This run uses the ASAP7 PDK with modified .lib files. The gates' delay, capacitance and power values were changed, so the results differ from those of the original ASAP7. The other PDK files (.lef, .gds, wire RC) are unchanged.

**src/rtl/vga_arb_pkg.sv**
```systemverilog
// rtl/vga_arb_pkg.sv - shared constants, state encoding and helpers for the VGA write arbiter
package vga_arb_pkg;

  localparam int SCR_W = 240;
  localparam int SCR_H = 320;
  localparam int X_W   = 8;
  localparam int Y_W   = 9;
  localparam int C_W   = 3;

  localparam logic [0:0] ARB = 1'b0;
  localparam logic [0:0] OWN = 1'b1;

  localparam logic [C_W-1:0] WHITE = 3'b111;
  localparam logic [C_W-1:0] BLACK = 3'b000;

  typedef struct packed {
    logic [X_W-1:0] x;
    logic [Y_W-1:0] y;
    logic [C_W-1:0] c;
  } pixel_t;

  // Round-robin successor over indices 0..2; 2 wraps back to 0.
  function automatic logic [1:0] next_idx(input logic [1:0] i);
    return (i == 2'd2) ? 2'd0 : i + 2'd1;
  endfunction

  // True when the pixel lands on the visible screen area.
  function automatic logic in_screen(input logic [X_W-1:0] px, input logic [Y_W-1:0] py);
    return (px < X_W'(SCR_W)) && (py < Y_W'(SCR_H));
  endfunction

endpackage

```
**src/rtl/rr_pick3.sv**
```systemverilog
// rtl/rr_pick3.sv - combinational 3-way round-robin selector starting at ptr
module rr_pick3
  import vga_arb_pkg::*;
(
  input  logic [2:0] valid,
  input  logic [1:0] ptr,
  output logic [1:0] win,
  output logic       any
);

  logic [2:0] rot;
  logic [1:0] off;
  logic [2:0] sum;

  // Rotate so rot[0] is the pointer's requester, then take the first set bit and map back.
  always_comb begin
    any = |valid;
    case (ptr)
      2'd1:    rot = {valid[0], valid[2], valid[1]};
      2'd2:    rot = {valid[1], valid[0], valid[2]};
      default: rot = valid;
    endcase
    if (rot[0])      off = 2'd0;
    else if (rot[1]) off = 2'd1;
    else             off = 2'd2;
    sum = {1'b0, ptr} + {1'b0, off};
    win = (sum >= 3'd3) ? 2'(sum - 3'd3) : sum[1:0];
  end

endmodule

```
**src/rtl/vga_write_arbiter.sv**
```systemverilog
// rtl/vga_write_arbiter.sv - burst round-robin arbiter for the VGA pixel-write port (option: VGA_ARB_CLIP_EN)
module vga_write_arbiter
  import vga_arb_pkg::*;
#(
  parameter int NREQ          = 3,
  parameter int BURST_TIMEOUT = 16
) (
  input  logic                  clk50M,
  input  logic                  rst,
  input  logic [NREQ-1:0]       req_valid,
  input  logic [NREQ-1:0]       req_last,
  input  logic [NREQ*X_W-1:0]   req_x,
  input  logic [NREQ*Y_W-1:0]   req_y,
  input  logic [NREQ*C_W-1:0]   req_color,
  output logic [NREQ-1:0]       req_ready,
  output logic [X_W-1:0]        x,
  output logic [Y_W-1:0]        y,
  output logic [C_W-1:0]        color,
  output logic                  write_en,
`ifdef VGA_ARB_CLIP_EN
  output logic                  clip_pulse,
`endif
  output logic                  busy,
  output logic [1:0]            owner
);

  localparam int TW = $clog2(BURST_TIMEOUT + 1);

  logic [0:0]    state;
  logic [1:0]    ptr;
  logic [1:0]    owner_q;
  logic [TW-1:0] tcnt;

  logic [1:0]    win;
  logic          any;
  logic          own_valid;
  logic          own_last;
  pixel_t        own_pix;
  logic          accept;
  logic          timed_out;

  rr_pick3 u_pick (
    .valid (req_valid),
    .ptr   (ptr),
    .win   (win),
    .any   (any)
  );

  // Steer the current owner's stream slice onto internal wires.
  always_comb begin
    own_valid = 1'b0;
    own_last  = 1'b0;
    own_pix   = '0;
    case (owner_q)
      2'd0: begin
        own_valid = req_valid[0];
        own_last  = req_last[0];
        own_pix   = {req_x[7:0], req_y[8:0], req_color[2:0]};
      end
      2'd1: begin
        own_valid = req_valid[1];
        own_last  = req_last[1];
        own_pix   = {req_x[15:8], req_y[17:9], req_color[5:3]};
      end
      2'd2: begin
        own_valid = req_valid[2];
        own_last  = req_last[2];
        own_pix   = {req_x[23:16], req_y[26:18], req_color[8:6]};
      end
      default: ;
    endcase
  end

  // Ready is a pure decode of registered state so the arbitration cycle never grants.
  always_comb begin
    req_ready = '0;
    if (state == OWN) begin
      case (owner_q)
        2'd0:    req_ready = 3'b001;
        2'd1:    req_ready = 3'b010;
        2'd2:    req_ready = 3'b100;
        default: req_ready = 3'b000;
      endcase
    end
  end

  assign accept    = (state == OWN) && own_valid;
  assign timed_out = (state == OWN) && !own_valid && (tcnt == TW'(BURST_TIMEOUT - 1));
  assign busy      = (state == OWN);
  assign owner     = owner_q;

  // Ownership sequencing: grant in ARB, release on accepted last or idle timeout.
  always_ff @(posedge clk50M or posedge rst) begin
    if (rst) begin
      state   <= ARB;
      ptr     <= 2'd0;
      owner_q <= 2'd0;
      tcnt    <= '0;
    end else begin
      case (state)
        ARB: begin
          tcnt <= '0;
          if (any) begin
            owner_q <= win;
            state   <= OWN;
          end
        end
        default: begin
          if (accept) begin
            tcnt <= '0;
            if (own_last) begin
              state <= ARB;
              ptr   <= next_idx(owner_q);
            end
          end else if (timed_out) begin
            tcnt  <= '0;
            state <= ARB;
            ptr   <= next_idx(owner_q);
          end else begin
            tcnt <= tcnt + TW'(1);
          end
        end
      endcase
    end
  end

  // Adapter-side registers: one write strobe per accepted pixel, data held otherwise.
  always_ff @(posedge clk50M or posedge rst) begin
    if (rst) begin
      x        <= '0;
      y        <= '0;
      color    <= BLACK;
      write_en <= 1'b0;
`ifdef VGA_ARB_CLIP_EN
      clip_pulse <= 1'b0;
`endif
    end else begin
`ifdef VGA_ARB_CLIP_EN
      write_en   <= accept && in_screen(own_pix.x, own_pix.y);
      clip_pulse <= accept && !in_screen(own_pix.x, own_pix.y);
`else
      write_en <= accept;
`endif
      if (accept) begin
        x     <= own_pix.x;
        y     <= own_pix.y;
        color <= own_pix.c;
      end
    end
  end

endmodule

```
**config.mk**
```make
export PLATFORM = asap7
export DESIGN_NAME = vga_write_arbiter
export DESIGN_NICKNAME = d
export VERILOG_FILES = /design/src/rtl/vga_arb_pkg.sv /design/src/rtl/rr_pick3.sv /design/src/rtl/vga_write_arbiter.sv
export SDC_FILE = /design/constraint.sdc
export NUM_CORES = 1
export LEC_CHECK = 0
export BUFFER_PORTS_ARGS = -buffer_cell BUFx3_ASAP7_75t_R
export CORE_ASPECT_RATIO = 0.8
export CORE_MARGIN = 1.2
export CORE_UTILIZATION = 31
export CORNER = WC
export CTS_CLUSTER_SIZE = 8
export DETAILED_ROUTE_END_ITERATION = 7
export GPL_ROUTABILITY_DRIVEN = 0
export PLACE_DENSITY = 0.69
export SYNTH_ARGS = -nofsm -noshare
export SYNTH_HDL_FRONTEND = slang
export SYNTH_SLANG_ARGS = --single-unit
export WC_NLDM_LIB_FILES = /design/modified/asap7sc7p5t_AO_RVT_SS_nldm_211120.lib /design/modified/asap7sc7p5t_INVBUF_RVT_SS_nldm_220122.lib /design/modified/asap7sc7p5t_OA_RVT_SS_nldm_211120.lib /design/modified/asap7sc7p5t_SIMPLE_RVT_SS_nldm_211120.lib /design/modified/asap7sc7p5t_SEQ_RVT_SS_nldm_220123.lib
```
**constraint.sdc**
```tcl
# times in ps, capacitances in fF
create_clock -name clk50M -period 820 [get_ports clk50M]
set_clock_uncertainty 20 [all_clocks]
set_input_delay 0 -clock clk50M [delete_from_list [all_inputs] [get_ports clk50M]]
set_output_delay 0 -clock clk50M [all_outputs]
set_load 1 [all_outputs]
```
**asap7_excerpts/config.mk**
```make
# Excerpt of asap7/config.mk
# A value set with ?= is a default, which the design's own settings replace.
export DONT_USE_CELLS          = *x1p*_ASAP7* *xp*_ASAP7*
export DONT_USE_CELLS          += SDF* ICG*
export IO_PLACER_H             ?= M4
export IO_PLACER_V             ?= M5
export MIN_ROUTING_LAYER       ?= M2
export MIN_CLK_ROUTING_LAYER   ?= M4
export MAX_ROUTING_LAYER       ?= M7
```
**asap7_excerpts/tech.lef**
```lef
# Excerpt of asap7/lef/asap7_tech_1x_201209.lef
LAYER M2
  TYPE ROUTING ;
  DIRECTION HORIZONTAL ;
  WIDTH 0.018 ;
  PITCH 0.045 0.036 ;
END M2
LAYER M3
  TYPE ROUTING ;
  DIRECTION VERTICAL ;
  PITCH 0.036 ;
  WIDTH 0.018 ;
END M3
LAYER M4
  TYPE ROUTING ;
  DIRECTION HORIZONTAL ;
  PITCH 0.048 ;
  WIDTH 0.024 ;
END M4
LAYER M5
  TYPE ROUTING ;
  DIRECTION VERTICAL ;
  PITCH 0.048 ;
  WIDTH 0.024 ;
END M5
LAYER M6
  TYPE ROUTING ;
  DIRECTION HORIZONTAL ;
  PITCH 0.064 ;
  WIDTH 0.032 ;
END M6
LAYER M7
  TYPE ROUTING ;
  DIRECTION VERTICAL ;
  PITCH 0.064 ;
  WIDTH 0.032 ;
  TYPE ROUTING ;
  DIRECTION VERTICAL ;
END M7
# Excerpt of asap7/lef/asap7sc7p5t_28_R_1x_220121a.lef
SITE asap7sc7p5t
  CLASS CORE ;
  SIZE 0.054 BY 0.270 ;
END asap7sc7p5t
```
**asap7_excerpts/setRC.tcl**
```tcl
# Excerpt of asap7/setRC.tcl
# kohm/um and fF/um, for estimates until the routed wires are extracted.
set_layer_rc -layer M2 -resistance 4.62311E-02 -capacitance 1.84542E-01
set_layer_rc -layer M3 -resistance 3.63251E-02 -capacitance 1.53955E-01
set_layer_rc -layer M4 -resistance 2.03083E-02 -capacitance 1.89434E-01
set_layer_rc -layer M5 -resistance 1.93005E-02 -capacitance 1.71593E-01
set_layer_rc -layer M6 -resistance 1.18619E-02 -capacitance 1.76146E-01
set_layer_rc -layer M7 -resistance 1.25311E-02 -capacitance 1.47030E-01
set_wire_rc -signal -resistance 3.23151E-02 -capacitance 1.73323E-01
set_wire_rc -clock -resistance 5.13971E-02 -capacitance 1.44549E-01
```
**asap7_excerpts/modified/cells.lib**
```liberty
/* Modified .lib (not the original ASAP7 values) */
/* An excerpt, not the whole library; the values are the modified ones that the flow read. It holds,
   for a selection of cell families, the type with the most total area after synthesis of run 1.
   Some cells of the worst setup path after synthesis of run 1 are included. Delay tables are given
   for some arcs of that path, cut to the rows and columns near its slews and loads. Of an arc's
   conditions, only those that set its delay on the path are kept. The other tables are samples, cut
   to their first index points. All files have the units and conditions of the first. Other cells,
   attributes and tables are omitted. */
/* /design/modified/asap7sc7p5t_AO_RVT_SS_nldm_211120.lib (modified) */
library (asap7sc7p5t_AO_RVT_SS_nldm_211120) {
  delay_model : table_lookup;
  capacitive_load_unit (1,ff);
  leakage_power_unit : "1pW";
  time_unit : "1ps";
  voltage_unit : "1V";
  nom_voltage : 0.63;
  lu_table_template (delay_template_7x7_x1) {
    variable_1 : input_net_transition;
    variable_2 : total_output_net_capacitance;
  }
  power_lut_template (power_template_7x7_x1) {
    variable_1 : input_transition_time;
    variable_2 : total_output_net_capacitance;
  }
  cell (AO221x1_ASAP7_75t_R) {
    area : 0.1458;
    leakage_power () {
      value : 1226.59;
    }
    pin (Y) {
      direction : output;
      function : "(A1 * A2) + (B1 * B2) + (C)";
      internal_power () {
        related_pin : "C";
        when : "(!A1 * !A2 * !B1 * !B2)";
        rise_power (power_template_7x7_x1) {
          index_1 ("5, 10");
          index_2 ("0.72, 1.44");
          values ( \
            "0.0755707, 0.0781782", \
            "0.0743706, 0.077043" \
          );
        }
      }
    }
    pin (A1) {
      direction : input;
      capacitance : 0.476499;
      rise_capacitance : 0.473408;
      fall_capacitance : 0.476499;
    }
    pin (A2) {
      direction : input;
      capacitance : 0.441088;
      rise_capacitance : 0.440097;
      fall_capacitance : 0.441088;
    }
    pin (B1) {
      direction : input;
      capacitance : 0.527185;
      rise_capacitance : 0.527064;
      fall_capacitance : 0.527185;
    }
    pin (B2) {
      direction : input;
      capacitance : 0.491656;
      rise_capacitance : 0.491656;
      fall_capacitance : 0.487197;
    }
    pin (C) {
      direction : input;
      capacitance : 0.488206;
      rise_capacitance : 0.483638;
      fall_capacitance : 0.488206;
    }
  }
  cell (AO32x1_ASAP7_75t_R) {
    area : 0.11664;
    pin (Y) {
      direction : output;
      function : "(A1 * A2 * A3) + (B1 * B2)";
      timing () {
        related_pin : "A3";
        timing_sense : positive_unate;
        timing_type : combinational;
        when : "(A1 * A2 * B1 * !B2)";
        cell_fall (delay_template_7x7_x1) {
          index_1 ("40, 80");
          index_2 ("0.72, 1.44");
          values ( \
            "100.052, 109.959", \
            "117.451, 127.571" \
          );
        }
      }
    }
    pin (A1) {
      direction : input;
      capacitance : 0.509006;
      rise_capacitance : 0.505876;
      fall_capacitance : 0.509006;
    }
    pin (A2) {
      direction : input;
      capacitance : 0.417311;
      rise_capacitance : 0.417311;
      fall_capacitance : 0.414387;
    }
    pin (A3) {
      direction : input;
      capacitance : 0.469958;
      rise_capacitance : 0.469958;
      fall_capacitance : 0.465794;
    }
    pin (B1) {
      direction : input;
      capacitance : 0.452777;
      rise_capacitance : 0.452777;
      fall_capacitance : 0.452521;
    }
    pin (B2) {
      direction : input;
      capacitance : 0.406672;
      rise_capacitance : 0.406672;
      fall_capacitance : 0.402105;
    }
  }
}
/* /design/modified/asap7sc7p5t_INVBUF_RVT_SS_nldm_220122.lib (modified) */
library (asap7sc7p5t_INVBUF_RVT_SS_nldm_211120) {
  lu_table_template (delay_template_7x7_x1) {
    variable_1 : input_net_transition;
    variable_2 : total_output_net_capacitance;
  }
  cell (BUFx12f_ASAP7_75t_R) {
    area : 0.26244;
    pin (Y) {
      direction : output;
      function : "A";
      timing () {
        related_pin : "A";
        timing_sense : positive_unate;
        timing_type : combinational;
        cell_fall (delay_template_7x7_x1) {
          index_1 ("20, 40, 80");
          index_2 ("5.76, 11.52, 23.04");
          values ( \
            "47.3667, 53.0404, 62.5002", \
            "58.5255, 64.3294, 73.8494", \
            "74.7639, 80.8793, 90.8614" \
          );
        }
      }
    }
    pin (A) {
      direction : input;
      capacitance : 2.19755;
      rise_capacitance : 2.19755;
      fall_capacitance : 2.19657;
    }
  }
  cell (BUFx2_ASAP7_75t_R) {
    area : 0.0729;
    leakage_power () {
      value : 1621.87;
    }
    pin (Y) {
      direction : output;
      function : "A";
    }
    pin (A) {
      direction : input;
      capacitance : 0.511565;
      rise_capacitance : 0.511565;
      fall_capacitance : 0.511439;
    }
  }
  cell (INVx1_ASAP7_75t_R) {
    area : 0.04374;
    leakage_power () {
      value : 502.082;
    }
    pin (Y) {
      direction : output;
      function : "!A";
    }
    pin (A) {
      direction : input;
      capacitance : 0.613492;
      rise_capacitance : 0.613492;
      fall_capacitance : 0.612799;
    }
  }
  cell (INVx8_ASAP7_75t_R) {
    area : 0.1458;
    pin (Y) {
      direction : output;
      function : "!A";
      timing () {
        related_pin : "A";
        timing_sense : negative_unate;
        timing_type : combinational;
        cell_rise (delay_template_7x7_x1) {
          index_1 ("10, 20, 40");
          index_2 ("5.76, 11.52, 23.04");
          values ( \
            "20.7098, 29.6045, 46.968", \
            "27.1483, 36.3569, 53.6798", \
            "35.7762, 48.4547, 67.4837" \
          );
        }
      }
    }
    pin (A) {
      direction : input;
      capacitance : 4.53032;
      rise_capacitance : 4.53019;
      fall_capacitance : 4.53032;
    }
  }
}
/* /design/modified/asap7sc7p5t_OA_RVT_SS_nldm_211120.lib (modified) */
library (asap7sc7p5t_OA_RVT_SS_nldm_211120) {
  lu_table_template (delay_template_7x7_x1) {
    variable_1 : input_net_transition;
    variable_2 : total_output_net_capacitance;
  }
  power_lut_template (power_template_7x7_x1) {
    variable_1 : input_transition_time;
    variable_2 : total_output_net_capacitance;
  }
  cell (OA21x2_ASAP7_75t_R) {
    area : 0.10206;
    leakage_power () {
      value : 3219.43;
    }
    pin (Y) {
      direction : output;
      function : "(A1 * B) + (A2 * B)";
      timing () {
        related_pin : "A2";
        timing_sense : positive_unate;
        timing_type : combinational;
        cell_fall (delay_template_7x7_x1) {
          index_1 ("40, 80");
          index_2 ("1.44, 2.88, 5.76");
          values ( \
            "46.4492, 51.7218, 60.1648", \
            "56.8295, 62.3002, 71.2346" \
          );
        }
      }
      internal_power () {
        related_pin : "B";
        when : "(!A1 * A2)";
        rise_power (power_template_7x7_x1) {
          index_1 ("5, 10");
          index_2 ("1.44, 2.88, 5.76");
          values ( \
            "0.105994, 0.11065, 0.114988", \
            "0.104511, 0.109003, 0.113416" \
          );
        }
      }
    }
    pin (A1) {
      direction : input;
      capacitance : 0.456574;
      rise_capacitance : 0.452415;
      fall_capacitance : 0.456574;
    }
    pin (A2) {
      direction : input;
      capacitance : 0.483202;
      rise_capacitance : 0.483202;
      fall_capacitance : 0.482509;
    }
    pin (B) {
      direction : input;
      capacitance : 0.473131;
      rise_capacitance : 0.473131;
      fall_capacitance : 0.467737;
    }
  }
}
/* /design/modified/asap7sc7p5t_SIMPLE_RVT_SS_nldm_211120.lib (modified) */
library (asap7sc7p5t_SIMPLE_RVT_SS_nldm_211120) {
  lu_table_template (delay_template_7x7_x1) {
    variable_1 : input_net_transition;
    variable_2 : total_output_net_capacitance;
  }
  cell (AND2x2_ASAP7_75t_R) {
    area : 0.08748;
    leakage_power () {
      value : 2100.37;
    }
    pin (Y) {
      direction : output;
      function : "(A * B)";
      timing () {
        related_pin : "A";
        timing_sense : positive_unate;
        timing_type : combinational;
        cell_rise (delay_template_7x7_x1) {
          index_1 ("5, 10, 20");
          index_2 ("1.44, 2.88");
          values ( \
            "28.3316, 34.0124", \
            "29.7593, 35.4373", \
            "32.3821, 38.0424" \
          );
        }
      }
    }
    pin (A) {
      direction : input;
      capacitance : 0.53252;
      rise_capacitance : 0.53252;
      fall_capacitance : 0.520213;
    }
    pin (B) {
      direction : input;
      capacitance : 0.583562;
      rise_capacitance : 0.582967;
      fall_capacitance : 0.583562;
    }
  }
  cell (NAND2x1_ASAP7_75t_R) {
    area : 0.08748;
    leakage_power () {
      value : 1030.1;
    }
    pin (Y) {
      direction : output;
      function : "(!A) + (!B)";
      timing () {
        related_pin : "A";
        timing_sense : negative_unate;
        timing_type : combinational;
        cell_rise (delay_template_7x7_x1) {
          index_1 ("5, 10");
          index_2 ("0.72, 1.44");
          values ( \
            "15.0962, 19.883", \
            "16.7544, 21.5823" \
          );
        }
      }
    }
    pin (A) {
      direction : input;
      capacitance : 0.878654;
      rise_capacitance : 0.878654;
      fall_capacitance : 0.847799;
    }
    pin (B) {
      direction : input;
      capacitance : 0.878222;
      rise_capacitance : 0.878134;
      fall_capacitance : 0.878222;
    }
  }
  cell (NOR2x1_ASAP7_75t_R) {
    area : 0.08748;
    leakage_power () {
      value : 1555.41;
    }
    pin (Y) {
      direction : output;
      function : "(!A * !B)";
      timing () {
        related_pin : "A";
        timing_sense : negative_unate;
        timing_type : combinational;
        cell_rise (delay_template_7x7_x1) {
          index_1 ("5, 10");
          index_2 ("0.72, 1.44, 2.88");
          values ( \
            "22.451, 29.9376, 44.7475", \
            "25.0786, 32.6209, 47.4916" \
          );
        }
      }
    }
    pin (A) {
      direction : input;
      capacitance : 0.996617;
      rise_capacitance : 0.967878;
      fall_capacitance : 0.996617;
    }
    pin (B) {
      direction : input;
      capacitance : 1.01299;
      rise_capacitance : 1.01299;
      fall_capacitance : 1.01117;
    }
  }
  cell (OR3x1_ASAP7_75t_R) {
    area : 0.08748;
    leakage_power () {
      value : 841.218;
    }
    pin (Y) {
      direction : output;
      function : "(A) + (B) + (C)";
      timing () {
        related_pin : "A";
        timing_sense : positive_unate;
        timing_type : combinational;
        cell_rise (delay_template_7x7_x1) {
          index_1 ("5, 10, 20");
          index_2 ("0.72, 1.44");
          values ( \
            "21.7534, 27.2643", \
            "23.7255, 29.2635", \
            "27.6583, 33.167" \
          );
        }
      }
    }
    pin (A) {
      direction : input;
      capacitance : 0.587622;
      rise_capacitance : 0.587622;
      fall_capacitance : 0.58683;
    }
    pin (B) {
      direction : input;
      capacitance : 0.546666;
      rise_capacitance : 0.539611;
      fall_capacitance : 0.546666;
    }
    pin (C) {
      direction : input;
      capacitance : 0.547224;
      rise_capacitance : 0.537664;
      fall_capacitance : 0.547224;
    }
  }
  cell (TIEHIx1_ASAP7_75t_R) {
    area : 0.04374;
    leakage_power () {
      value : 1.30908;
    }
    pin (H) {
      direction : output;
      function : "1";
    }
  }
  cell (XOR2x2_ASAP7_75t_R) {
    area : 0.16038;
    leakage_power () {
      value : 3982.75;
    }
    pin (Y) {
      direction : output;
      function : "(A * !B) + (!A * B)";
      timing () {
        related_pin : "A";
        timing_sense : positive_unate;
        timing_type : combinational;
        when : "!B";
        cell_rise (delay_template_7x7_x1) {
          index_1 ("5, 10");
          index_2 ("1.44, 2.88");
          values ( \
            "49.2428, 58.3446", \
            "51.4142, 60.4965" \
          );
        }
      }
    }
    pin (A) {
      direction : input;
      capacitance : 1.03365;
      rise_capacitance : 0.955879;
      fall_capacitance : 1.03365;
    }
    pin (B) {
      direction : input;
      capacitance : 1.09941;
      rise_capacitance : 1.09941;
      fall_capacitance : 1.08965;
    }
  }
}
/* /design/modified/asap7sc7p5t_SEQ_RVT_SS_nldm_220123.lib (modified) */
library (asap7sc7p5t_SEQ_RVT_SS_nldm_220123) {
  lu_table_template (delay_template_7x7) {
    variable_1 : input_net_transition;
    variable_2 : total_output_net_capacitance;
  }
  power_lut_template (passive_power_template_7x1) {
    variable_1 : input_transition_time;
  }
  cell (DFFASRHQNx1_ASAP7_75t_R) {
    area : 0.37908;
    leakage_power () {
      value : 3403.73;
    }
    pin (QN) {
      direction : output;
      function : "IQN";
      timing () {
        related_pin : "CLK";
        timing_sense : non_unate;
        timing_type : rising_edge;
        cell_fall (delay_template_7x7) {
          index_1 ("5, 10");
          index_2 ("1.44, 2.88");
          values ( \
            "121.093, 140.257", \
            "123.595, 142.763" \
          );
        }
      }
    }
    pin (CLK) {
      direction : input;
      capacitance : 0.412283;
      rise_capacitance : 0.412283;
      fall_capacitance : 0.411726;
      internal_power () {
        when : "(!D * !RESETN * !SETN * !QN)";
        rise_power (passive_power_template_7x1) {
          index_1 ("5, 10, 20");
          values ( \
            "0.195287, 0.19384, 0.19155" \
          );
        }
      }
    }
    pin (D) {
      direction : input;
      capacitance : 0.50142;
      rise_capacitance : 0.50142;
      fall_capacitance : 0.495608;
    }
    pin (RESETN) {
      direction : input;
      capacitance : 0.668824;
      rise_capacitance : 0.668824;
      fall_capacitance : 0.666013;
    }
    pin (SETN) {
      direction : input;
      capacitance : 0.975089;
      rise_capacitance : 0.975089;
      fall_capacitance : 0.974605;
    }
    ff (IQN,IQNN) {
      clear : "!SETN";
      clocked_on : "CLK";
      next_state : "!D";
      preset : "!RESETN";
    }
  }
}
```
(results with the modified .lib)
; ---- Word level (Yosys, flattened, before mapping)
; Index checks and enable logic that the tools add are counted.
[totals]
register_bits = 31
input_bits = 68
out_inout_bits = 27
word_cells = 50
[op_classes]
n_addsub = 4
n_lt_le_gt_ge = 1
n_eq_ne = 6
muxes = 21
n_bitwise = 1
reduce_logical = 9
[ops]
columns = cell, count
row1 = $pmux 20 s3, 1
row2 = $mux 5, 3
row3 = $mux 2, 7
row4 = $pmux 3 s3, 1
row5 = $pmux 1 s3, 2
row6 = $add 5x1->5 const B, 1
row7 = $eq 5x4->1 const B, 1
row8 = $mux 1, 5
row9 = $eq 2x1->1 const B, 2
row10 = $eq 2x2->1 const B, 2
row11 = $pmux 2 s2, 1
row12 = $add 2x2->3, 1
row13 = $ge 3x2->1 const B, 1
row14 = $logic_and 1x1->1, 3
row15 = $mux 3, 1
row16 = $reduce_and 3->1, 1
row17 = $reduce_or 3->1, 1
row18 = $add 2x1->2 const B, 1
row19 = $logic_not 2->1, 1
row20 = $ne 2x2->1 const B, 1
row21 = $reduce_and 2->1, 1
row22 = $reduce_bool 2->1, 1
row23 = $sub 2x2->2 const B, 1
row24 = $logic_not 1->1, 1
row25 = $not 1->1, 1

; ---- Depth between registers and ports, before layout
; Gate-level depths: netlist of run 1.
[depth]
word_depth = 8
depth_mapped = 7
mapped_depth_nobuf = 6

; ---- Cells and area by module
; A second synthesis of run 1 with hierarchy kept.
[unflattened]
hier_cells = 251
area_unflattened_um2 = 30.137
[modules_own_cells]
columns = module, instances, cells_per_inst, area_per_inst_um2
row1 = vga_write_arbiter, 1, 237, 28.941
row2 = rr_pick3, 1, 14, 1.196

; ---- Least setup slack after synthesis of run 1
; No wires, ideal clock.
[synth_timing]
path_kind = register to register
from = reg owner_q[0] (netlist: owner[0])
to = reg ptr[0]
arrival_time_ps = 572.8
required_ps = 778.6
setup_slack_ps = 205.8
path_stages_with_launch = 8
n_path_buf = 2
path_cell_list = DFFASRHQNx1 > BUFx12f > INVx8 > AOI21x1 > OA21x2 > BUFx3 > AO22x2 > AO32x1
[synth_between]
elab_chain_cells = 7
elab_cells_between_ends = 17
cone_classes = 1 x add/sub / 3 x eq/ne / 6 x mux / 7 x reduce/logical
[synth_rtl]
columns = element, line_no
row1 = from (decl), vga_write_arbiter.sv:31  ; logic [1:0] owner_q;
row2 = from (signal assigned), vga_write_arbiter.sv:104  ; owner_q <= win;
row3 = $eq 2x2->1 (tied with other cells), "vga_arb_pkg.sv:24, vga_write_arbiter.sv:54"
row4 = $pmux 1 s3, vga_write_arbiter.sv:54  ; case (owner_q)
row5 = $logic_not 1->1, vga_write_arbiter.sv:88  ; assign timed_out = (state == OWN) && !own_valid && (tcnt == TW'(BURST_TIMEOUT - 1));
row6 = $logic_and 1x1->1 (2 in a row), vga_write_arbiter.sv:88
row7 = $reduce_bool 2->1 (no source line), --
row8 = $reduce_and 3->1 (no source line), --
row9 = to (signal assigned), vga_write_arbiter.sv:113  ; ptr <= next_idx(owner_q);
row10 = to (signal assigned), vga_write_arbiter.sv:118  ; ptr <= next_idx(owner_q);
row11 = to (decl), vga_write_arbiter.sv:30  ; logic [1:0] ptr;
; Parallel ways exist; a longest one is shown, timed or not. The select of a mux whose other input is x is not followed.
; A chain may end at the register's enable or synchronous reset.

; ---- Final worst setup path of run 1
; Same ends and word-level chain as after synthesis.

; ---- Cells and area after synthesis of run 1, for the excerpt's cell types
[synth_cells_by_type]
columns = cell_type, count, total_area_um2
row1 = DFFASRHQNx1, 31, 11.751
row2 = AO221x1, 20, 2.916
row3 = OA21x2, 23, 2.347
row4 = AND2x2, 25, 2.187
row5 = INVx1, 28, 1.225
row6 = BUFx2, 13, 0.948
row7 = NAND2x1, 8, 0.700
row8 = BUFx12f, 1, 0.262
row9 = NOR2x1, 3, 0.262
row10 = OR3x1, 3, 0.262
row11 = AO32x1, 2, 0.233
row12 = XOR2x2, 1, 0.160
row13 = INVx8, 1, 0.146
row14 = TIEHIx1, 1, 0.044
row15 = other types (12), 46, 4.447
row16 = total, 206, 27.892

; ---- Slew, load and delay along the worst setup path after synthesis of run 1
; No wires, ideal clock.
[synth_path_start]
path_kind = register to register
launch_clock_arrival_ps = 0.0
[synth_path_arcs]
columns = cell_type, pins, edge_in_out, input_slew_ps, load_fF, cell_delay_ps, t_out_ps
row1 = DFFASRHQNx1, CLK -> QN, rise -> fall, 0.0, 2.20, 128.7, 128.7
row2 = BUFx12f, A -> Y, fall -> fall, 71.4, 9.59, 75.3, 203.9
row3 = INVx8, A -> Y, fall -> rise, 30.4, 5.48, 31.1, 235.0
row4 = AOI21x1, A1 -> Y, rise -> fall, 35.3, 0.94, 39.4, 274.4
row5 = OA21x2, A2 -> Y, fall -> fall, 42.4, 0.59, 44.0, 318.4
row6 = BUFx3, A -> Y, fall -> fall, 15.5, 5.36, 59.8, 378.2
row7 = AO22x2, B1 -> Y, fall -> fall, 41.0, 1.93, 97.1, 475.3
row8 = AO32x1, A3 -> Y, fall -> fall, 41.2, 0.50, 97.5, 572.8
[synth_path_end]
arrival_time_ps = 572.8
required_ps = 778.6
setup_slack_ps = 205.8

(results with the modified .lib)
==> Implementation_results.wiki, run 1 <==
{| class="wikitable"
! Metric !! Value
|-
| Outcome || complete, no violations
|-
| Post-route non-filler standard cell count || ~460
|-
| Cell count after placement || 382
|-
| Post-synthesis to final-layout area growth || 59.5%
|-
| Number of failing setup endpoints in the final timing report || 0
|-
| Starting Density || 0.327
|-
| Register-to-register path setup slack || 38 ps
|-
| Count of clock tree sinks || 31
|-
| Final worst hold slack || around 5.8 ps
|-
| Worst max-slew margin expressed relative to the limit || 0.458
|-
| Fraction of power consumed by combinational cells || 0.646
|-
| Clock-pin transition on the worst setup and hold timing paths || 64 ps
|-
| Slowest stage cell on the critical path || DFFASRHQNx1
|-
| Critical Path AT || 852 ps
|-
| Number of inserted diodes || 0
|-
| Delay contributed by the slowest stage of the critical path || 198 ps
|-
| Pin count of the biggest net entering global routing || 23
|-
| Total count of max-transition violations in the final report || 0
|-
| Average detailed-routed wire length per instance || around 1.8 µm
|-
| P_leak || 409 nW
|-
| Total number of vias || 2804
|-
| Remaining design rule violation count || 0
|-
| Worst min-delay path class || in -> reg
|-
| H-tree levels || 2
|-
| Sequential share of the synthesized area || 0.421
|-
| Number of hold violations in the final report || 0
|-
| Maximum fanout encountered on the critical timing path || 21
|-
| Proportion of power drawn by the clock network || 0.073
|-
| Synthesis warning total || 1
|-
| Total number of placement rows || 30
|-
| Share of layout cells above drive strength 1 || 0.597
|-
| Switching share of power || 0.394
|-
| Switching power || between 0.09 and 0.1 mW
|-
| Most frequent cells in the layout || BUFx3, BUFx2, DFFASRHQNx1, TIEHIx1, INVx1
|-
| Maximum ir drop on the vdd rail || around 1.8 mV
|-
| Die Y || 10.9 µm
|-
| Crit path capture type || register
|-
| Critical path launch point type || register
|-
| Clock Latency Late Sink || 129 ps
|-
| Detail Route Antenna Nets || 0
|-
| Overall track demand over capacity in global routing || 0.0690
|-
| Unrepaired setup endpoints after global routing || no
|-
| Iteration count of the initial detailed-routing pass || 4
|-
| Average instance area after synthesis || approximately 0.14 µm²
|-
| Sequential share of power || 0.282
|-
| Wire length after detailed routing || about 800 µm
|-
| Internal portion of total power || between 0.1 and 0.15 mW
|-
| Bufs on Longest Clock Path || 2
|-
| Critical Path, Cell by Cell || BUFx2, AND2x2, AO22x2, AO22x2, AO32x1
|-
| Total negative setup slack || 0 ps
|-
| Number of distinct library cells after synthesis || 26
|-
| Cell Pwr Density || ~5300 mW/mm²
|-
| Final period utilization || 0.954
|-
| Floorplan die area || 142 µm²
|-
| CTS tree || built
|-
| Post-synthesis instance area || ~28 µm²
|-
| NumNets Final || 472
|-
| Total clock buffers created by CTS || 5
|-
| Total congestion overflow || 0
|-
| Core Area || ~85 µm²
|-
| Area taken by flip-flops and latches || between 10 and 15 µm²
|-
| Area taken by multi-input logic gates || between 10 and 15 µm²
|-
| Gate Count Post-Synth || approximately 210
|-
| Time the final worst path needs with I/O delays and setup || 782 ps
|-
| Number of global-route vias before repair || 2660
|-
| Most common cell on crit path || AO22x2
|-
| Number of top-level pins || 95
|-
| Achievable clock frequency || roughly 1300 MHz
|-
| Maximum Capacitance Violations || 0
|-
| Starting DRT DRC Count || between 90 and 100
|-
| Die width || about 13 µm
|-
| Dpl hpwl || approximately 590 µm
|-
| First-pass GRT wire length || between 1000 and 1500 µm
|-
| Root buffer cell || BUFx2
|-
| Most common cell after layout, fill and taps aside || BUFx3
|-
| Worst setup path category || reg -> reg
|-
| Power Total || 0.235 mW
|-
| IO Port Bufs || 94
|-
| Required time at the endpoint of the critical path || 889 ps
|-
| Drt via density || 6.04
|-
| Fill count || between 400 and 500
|-
| Tightest Pin Transition || about 170 ps
|-
| Yosys reg bits || 31
|}
==> timing repair <==
item / 4_1_cts / 5_1_grt
setup buffers: 0 / 1
resized for setup: 0 / 1
hold buffers: 74 / 0
hold endpoints to repair: 61 / 0
endpoints found under the setup margin: 0 / 2
==> flip-flops by register name, indices dropped and copies added, names as in the netlist <==
| register | count |
|---|---|
| busy | 1 |
| owner | 2 |
| x | 8 |
| ptr | 2 |
| write_en | 1 |
| color | 3 |
| y | 9 |
| tcnt | 5 |
==> power by group through the flow <==
stage | logic [mW] | registers (mW) | clock network, mW
floorplan | 0.105 | 0.0640 | 0
global placement | 0.134 | 0.0669 | 0
detailed placement | 0.135 | 0.0671 | 0
CTS | 0.151 | 0.0662 | 0.0175
global route | 0.161 | 0.0670 | 0.0187
finish | 0.152 | 0.0662 | 0.0171
==> stage by stage <==
stage          setup slack [ps]  area, µm²   util
2_1_floorplan               206       29.2      -
3_3_place_gp               47.0       38.4  0.450
3_5_place_dp               32.2       38.4  0.450
4_1_cts                    21.1       44.4  0.521
5_1_grt                   0.679       44.5  0.522
6_report                   37.5       44.5  0.522
==> critical path: cells and delay by family (launching register included) <==
kind	cells	cell delay [ps]
buffers and inverters	1	152
flip-flops	1	198
AO/OA/AOI/OAI	3	280
AND/OR/NAND/NOR	1	96
==> cell usage after synthesis <==
| cell type | n | area [µm²] |
|---|---|---|
| AOI21x1 | 4 | 0.467 |
| AND3x1 | 7 | 0.612 |
| AO22x2 | 2 | 0.292 |
| AND2x2 | 25 | 2.19 |
| BUFx3 | 1 | 0.0875 |
| INVx1 | 28 | 1.22 |
| OR2x2 | 1 | 0.0875 |
| OA21x2 | 23 | 2.35 |
| OAI21x1 | 1 | 0.117 |
| NAND2x1 | 8 | 0.700 |
| OR3x1 | 3 | 0.262 |
| BUFx12f | 1 | 0.262 |
| AO32x1 | 2 | 0.233 |
| AO22x1 | 1 | 0.131 |
| OA31x2 | 1 | 0.219 |
| INVx8 | 1 | 0.146 |
| DFFASRHQNx1 | 31 | 11.8 |
| XOR2x2 | 1 | 0.160 |
| AO221x1 | 20 | 2.92 |
| OA211x2 | 1 | 0.117 |
| OR4x1 | 1 | 0.102 |
| AO21x1 | 24 | 2.10 |
| NOR2x1 | 3 | 0.262 |
| BUFx2 | 13 | 0.948 |
| TIEHIx1 | 1 | 0.0437 |
| INVx2 | 2 | 0.117 |
==> cell families (layout without fill, tap and decap cells) <==
group	Yosys count	after routing	synth area share
DFF	31	31	0.421
other	1	31	0.00157
AOI/OAI and AO/OA	79	79	0.320
xor gates and xnor gates	1	1	0.00575
and+or+nand+nor	48	48	0.151
buffers and inverters	46	214	0.0998
==> path summary, 6_finish.rpt <==
check / startpoint / endpoint / depth (start not counted)
worst min register to register: tcnt[3] / tcnt[3] / 2
worst min-delay path: req_valid[0] / owner[0] / 5
max in group asynchronous: rst / x[2] / 6
worst max-delay path: owner[0] / ptr[0] / 5
min in group asynchronous: rst / ptr[1] / 5
worst max register to register: owner[0] / ptr[0] / 5
==> layer usage <==
metal	GRT usage	wire (µm)	up-vias
M2	0.155	322	1499
M4	0.0279	86	42
M1	-	-	1074
M6	0	0	0
M7	0	0	-
M5	0.0254	41	0
M3	0.129	361	189
==> area by class of cell <==
class                           instances  share of cell area
Sequential cell                        31               0.264
Tie cell                               31              0.0305
Clock inverter                          1             0.00131
Timing Repair Buffer                  176               0.319
Clock buffer                            6              0.0121
Inverter                               31              0.0344
Tap cell                               60              0.0393
Multi-Input combinational cell        128               0.299
(Power assumes the default switching activity.)
==> inputs of run 2 (changes only) <==
- PLACE_DENSITY: 0.69 -> 0.68
- SYNTH_HIERARCHICAL: unset -> 1
- SYNTH_MINIMUM_KEEP_SIZE: unset -> 0
(results with the modified .lib)
==> Implementation_results.wiki, run 2 <==
{| class="wikitable"
! Metric !! Value
|-
| Die Y || 11.2 µm (+3.1%)
|-
| Dpl hpwl || 595 µm (+0.54%)
|-
| Maximum fanout encountered on the critical timing path || 20 (-4.8%)
|-
| Proportion of register bits with asynchronous set or reset after synthesis || 1.00 (unchanged)
|-
| Cell Pwr Density || 5830 mW/mm² (+10%)
|-
| Predominant post-synthesis flop cell || DFFASRHQNx1
|-
| Crit path buffers/inverters || 3 (+2)
|-
| Total number of placement rows || 32 (+6.7%)
|-
| Achievable clock frequency || 1380 MHz (+8.0%)
|-
| Final period utilization || 0.884 (-0.0703)
|-
| Post-synthesis to final-layout area growth || 55.7%
|-
| Count of clock tree sinks || 31 (unchanged)
|-
| Share of layout cells above drive strength 1 || 0.544 (-0.0527)
|-
| Die width || 13.4 µm (+3.2%)
|-
| Total negative setup slack || 0 ps (unchanged)
|-
| Largest register FFs || 9 (unchanged)
|-
| Average detailed-routed wire length per instance || 1.61 µm (-8.4%)
|-
| Synthesis warning total || 33 (+32)
|-
| Post-synth top area cell || DFFASRHQNx1
|-
| CTS tree || built
|-
| Number of inserted diodes || 0 (unchanged)
|-
| Fill count || 507 (+5.6%)
|-
| Starting Density || 0.318 (-0.00882)
|-
| Drt via density || 5.78 (-4.3%)
|-
| Power Total || 0.273 mW (+16%)
|-
| Worst max-slew margin expressed relative to the limit || 0.191 (-0.268)
|-
| Gate Count Post-Synth || 251 (+22%)
|-
| Post-synthesis instance area || 30.1 µm² (+8.0%)
|-
| Bufs on Longest Clock Path || 2 (unchanged)
|-
| Critical path launch point type || register
|-
| Most frequent cells in the layout || BUFx3, BUFx2, AO21x1
|-
| IO Port Bufs || 94 (unchanged)
|-
| Biggest area contributors in the synthesized netlist || DFFASRHQNx1, AO21x1, OA21x2, AND3x1, NAND2x1
|-
| Share of the synthesized area in the top cell type || 0.390 (-0.0314)
|-
| Number of global-route vias before repair || 2807 (+5.5%)
|-
| Floorplan die area || 151 µm² (+6.4%)
|-
| Number of distinct library cells after synthesis || 24 (-7.7%)
|-
| Tightest Pin Transition || 259 ps (+85.7 ps)
|-
| Critical Path AT || 705 ps (-147 ps)
|-
| NumNets Final || 512 (+8.5%)
|-
| Worst setup path category || reg -> out
|-
| Starting DRT DRC Count || 39 (-58%)
|-
| Cell with the most instances after synthesis || AO21x1
|-
| Top delay family on crit path || buffers and inverters
|-
| Root buffer cell || BUFx4
|-
| Total clock buffers created by CTS || 5 (unchanged)
|-
| Overall track demand over capacity in global routing || 0.0656 (-0.00343)
|-
| Top cells by instance count after synthesis || AO21x1, DFFASRHQNx1, INVx1
|-
| Delay contributed by the slowest stage of the critical path || 205 ps (+6 ps)
|-
| Slowest stage cell on the critical path || DFFASRHQNx1
|-
| Average instance area after synthesis || 0.120 µm² (-11%)
|-
| Crit path capture type || primary output
|-
| Unrepaired setup endpoints after global routing || no
|-
| Worst min-delay path class || in -> async
|-
| Total congestion overflow || 0 (unchanged)
|-
| Total number of vias || 2944 (+5.0%)
|-
| Yosys reg bits || 31 (unchanged)
|-
| Maximum ir drop on the vdd rail || 2.34 mV (+27%)
|-
| Number of hold violations in the final report || 0 (unchanged)
|-
| Core Area || 94.7 µm² (+11%)
|-
| Total count of max-transition violations in the final report || 0 (unchanged)
|-
| Remaining design rule violation count || 0 (unchanged)
|-
| Wire length after detailed routing || 817 µm (+0.49%)
|-
| Pin count of the biggest net entering global routing || 46 (+100%)
|-
| Critical Path, Cell by Cell || INVx3, BUFx2, AND3x1, BUFx3
|-
| Clock-pin transition on the worst setup and hold timing paths || 48 ps (-17 ps)
|-
| P_leak || 451 nW (+10%)
|-
| Number of top-level pins || 95 (unchanged)
|-
| Clock Latency Late Sink || 133 ps (+3 ps)
|-
| Most common cell after layout, fill and taps aside || BUFx3
|-
| First-pass GRT wire length || 1300 µm (+1.3%)
|-
| Time the final worst path needs with I/O delays and setup || 725 ps (-57.7 ps)
|-
| Number of instances resized during post-cts repair || 0 (unchanged)
|-
| Outcome || complete, no violations
|-
| H-tree levels || 2 (unchanged)
|-
| Maximum Capacitance Violations || 0 (unchanged)
|-
| Most flops, register || y
|-
| Sequential share of the synthesized area || 0.390 (-0.0314)
|-
| Detail Route Antenna Nets || 0 (unchanged)
|-
| Top Registers || y: 9 flops, x: 8 flops, tcnt: 5 flops
|-
| Iteration count of the initial detailed-routing pass || 3 (-1)
|-
| Number of failing setup endpoints in the final timing report || 0 (unchanged)
|-
| Required time at the endpoint of the critical path || 800 ps (-89 ps)
|}
-- run 2: kinds of logic (layout without fill, tap and decap cells) --
kind of cell    count (synthesis)  count (layout)  synth area share
compound gates                 77              77             0.246
xor+xnor                        1               1           0.00532
fa+ha+maj                       1               1           0.00435
buf+inv                        51             215            0.0934
flops                          31              31             0.390
other cells                     1              31           0.00145
simple gates                   89              89             0.259
-- run 2: cell type report --
class,instances,area (µm²),share of cell area
Multi-Input combinational cell,168,15.5,0.331
Timing Repair Buffer,173,14.1,0.300
Sequential cell,31,11.8,0.250
Tap cell,64,1.87,0.0398
Inverter,34,1.63,0.0348
Tie cell,31,1.36,0.0289
Clock buffer,7,0.656,0.0140
Clock inverter,1,0.0583,0.00124
-- run 2: path summary, 6_finish.rpt --
| kind | startpoint | end | slack, ps | cells past startpoint |
|---|---|---|---|---|
| max in group asynchronous | rst | write_en | 697 | 4 |
| min in group clk50M | req_last[1] | ptr[1] | 3 | 5 |
| worst min-delay path | rst | color[0] | 1 | 4 |
| worst min register to register | y[8] | y[8] | 106 | 2 |
| worst max-delay path | owner[0] | req_ready[1] | 95 | 4 |
| worst max register to register | owner[0] | y[4] | 105 | 6 |
-- run 2: per-stage QoR --
| step | hold WS, ps | cells | util | worst slack, ps | area, µm² |
|---|---|---|---|---|---|
| global route | 1.48 | 509 | 0.495 | 64.8 | 46.9 |
| global placement | 62.7 | 428 | 0.432 | 175 | 40.9 |
| floorplan | 22.8 | 281 | - | 203 | 31.4 |
| finish | 0.971 | 509 | 0.495 | 95.2 | 46.9 |
| CTS | 0.0563 | 508 | 0.495 | 93.3 | 46.8 |
| detailed placement | 62.0 | 428 | 0.432 | 160 | 40.9 |
-- run 2: power breakdown --
group / leakage, nW / switching, mW / total [mW] / internal, mW
logic: 378 / 0.0851 / 0.182 / 0.0968
clock network: 9.22 / 0.0110 / 0.0190 / 0.00793
registers: 64.5 / 0.0154 / 0.0722 / 0.0566
total: 451 / 0.112 / 0.273 / 0.161
-- run 2: what timing repair did --
action	4_1_cts	5_1_grt
setup buffers	0	0
hold buffers	72	1
endpoints found under the hold margin	60	1
-- run 2: metal layers --
layer	vias to the layer above	routed length, µm	track usage
M1	1175	-	-
M2	1534	328	0.161
M6	0	0	0
M3	191	348	0.117
M7	-	0	0
M5	0	31	0.0160
M4	44	109	0.0270
-- run 2: worst register-to-register path, stage delays in order, from the launching register on --
cell and delay [ps]:
DFFASRHQNx1 205, INVx3 86, BUFx2 167, AND3x1 74
AO21x1 49, BUFx2 55, OA21x2 31
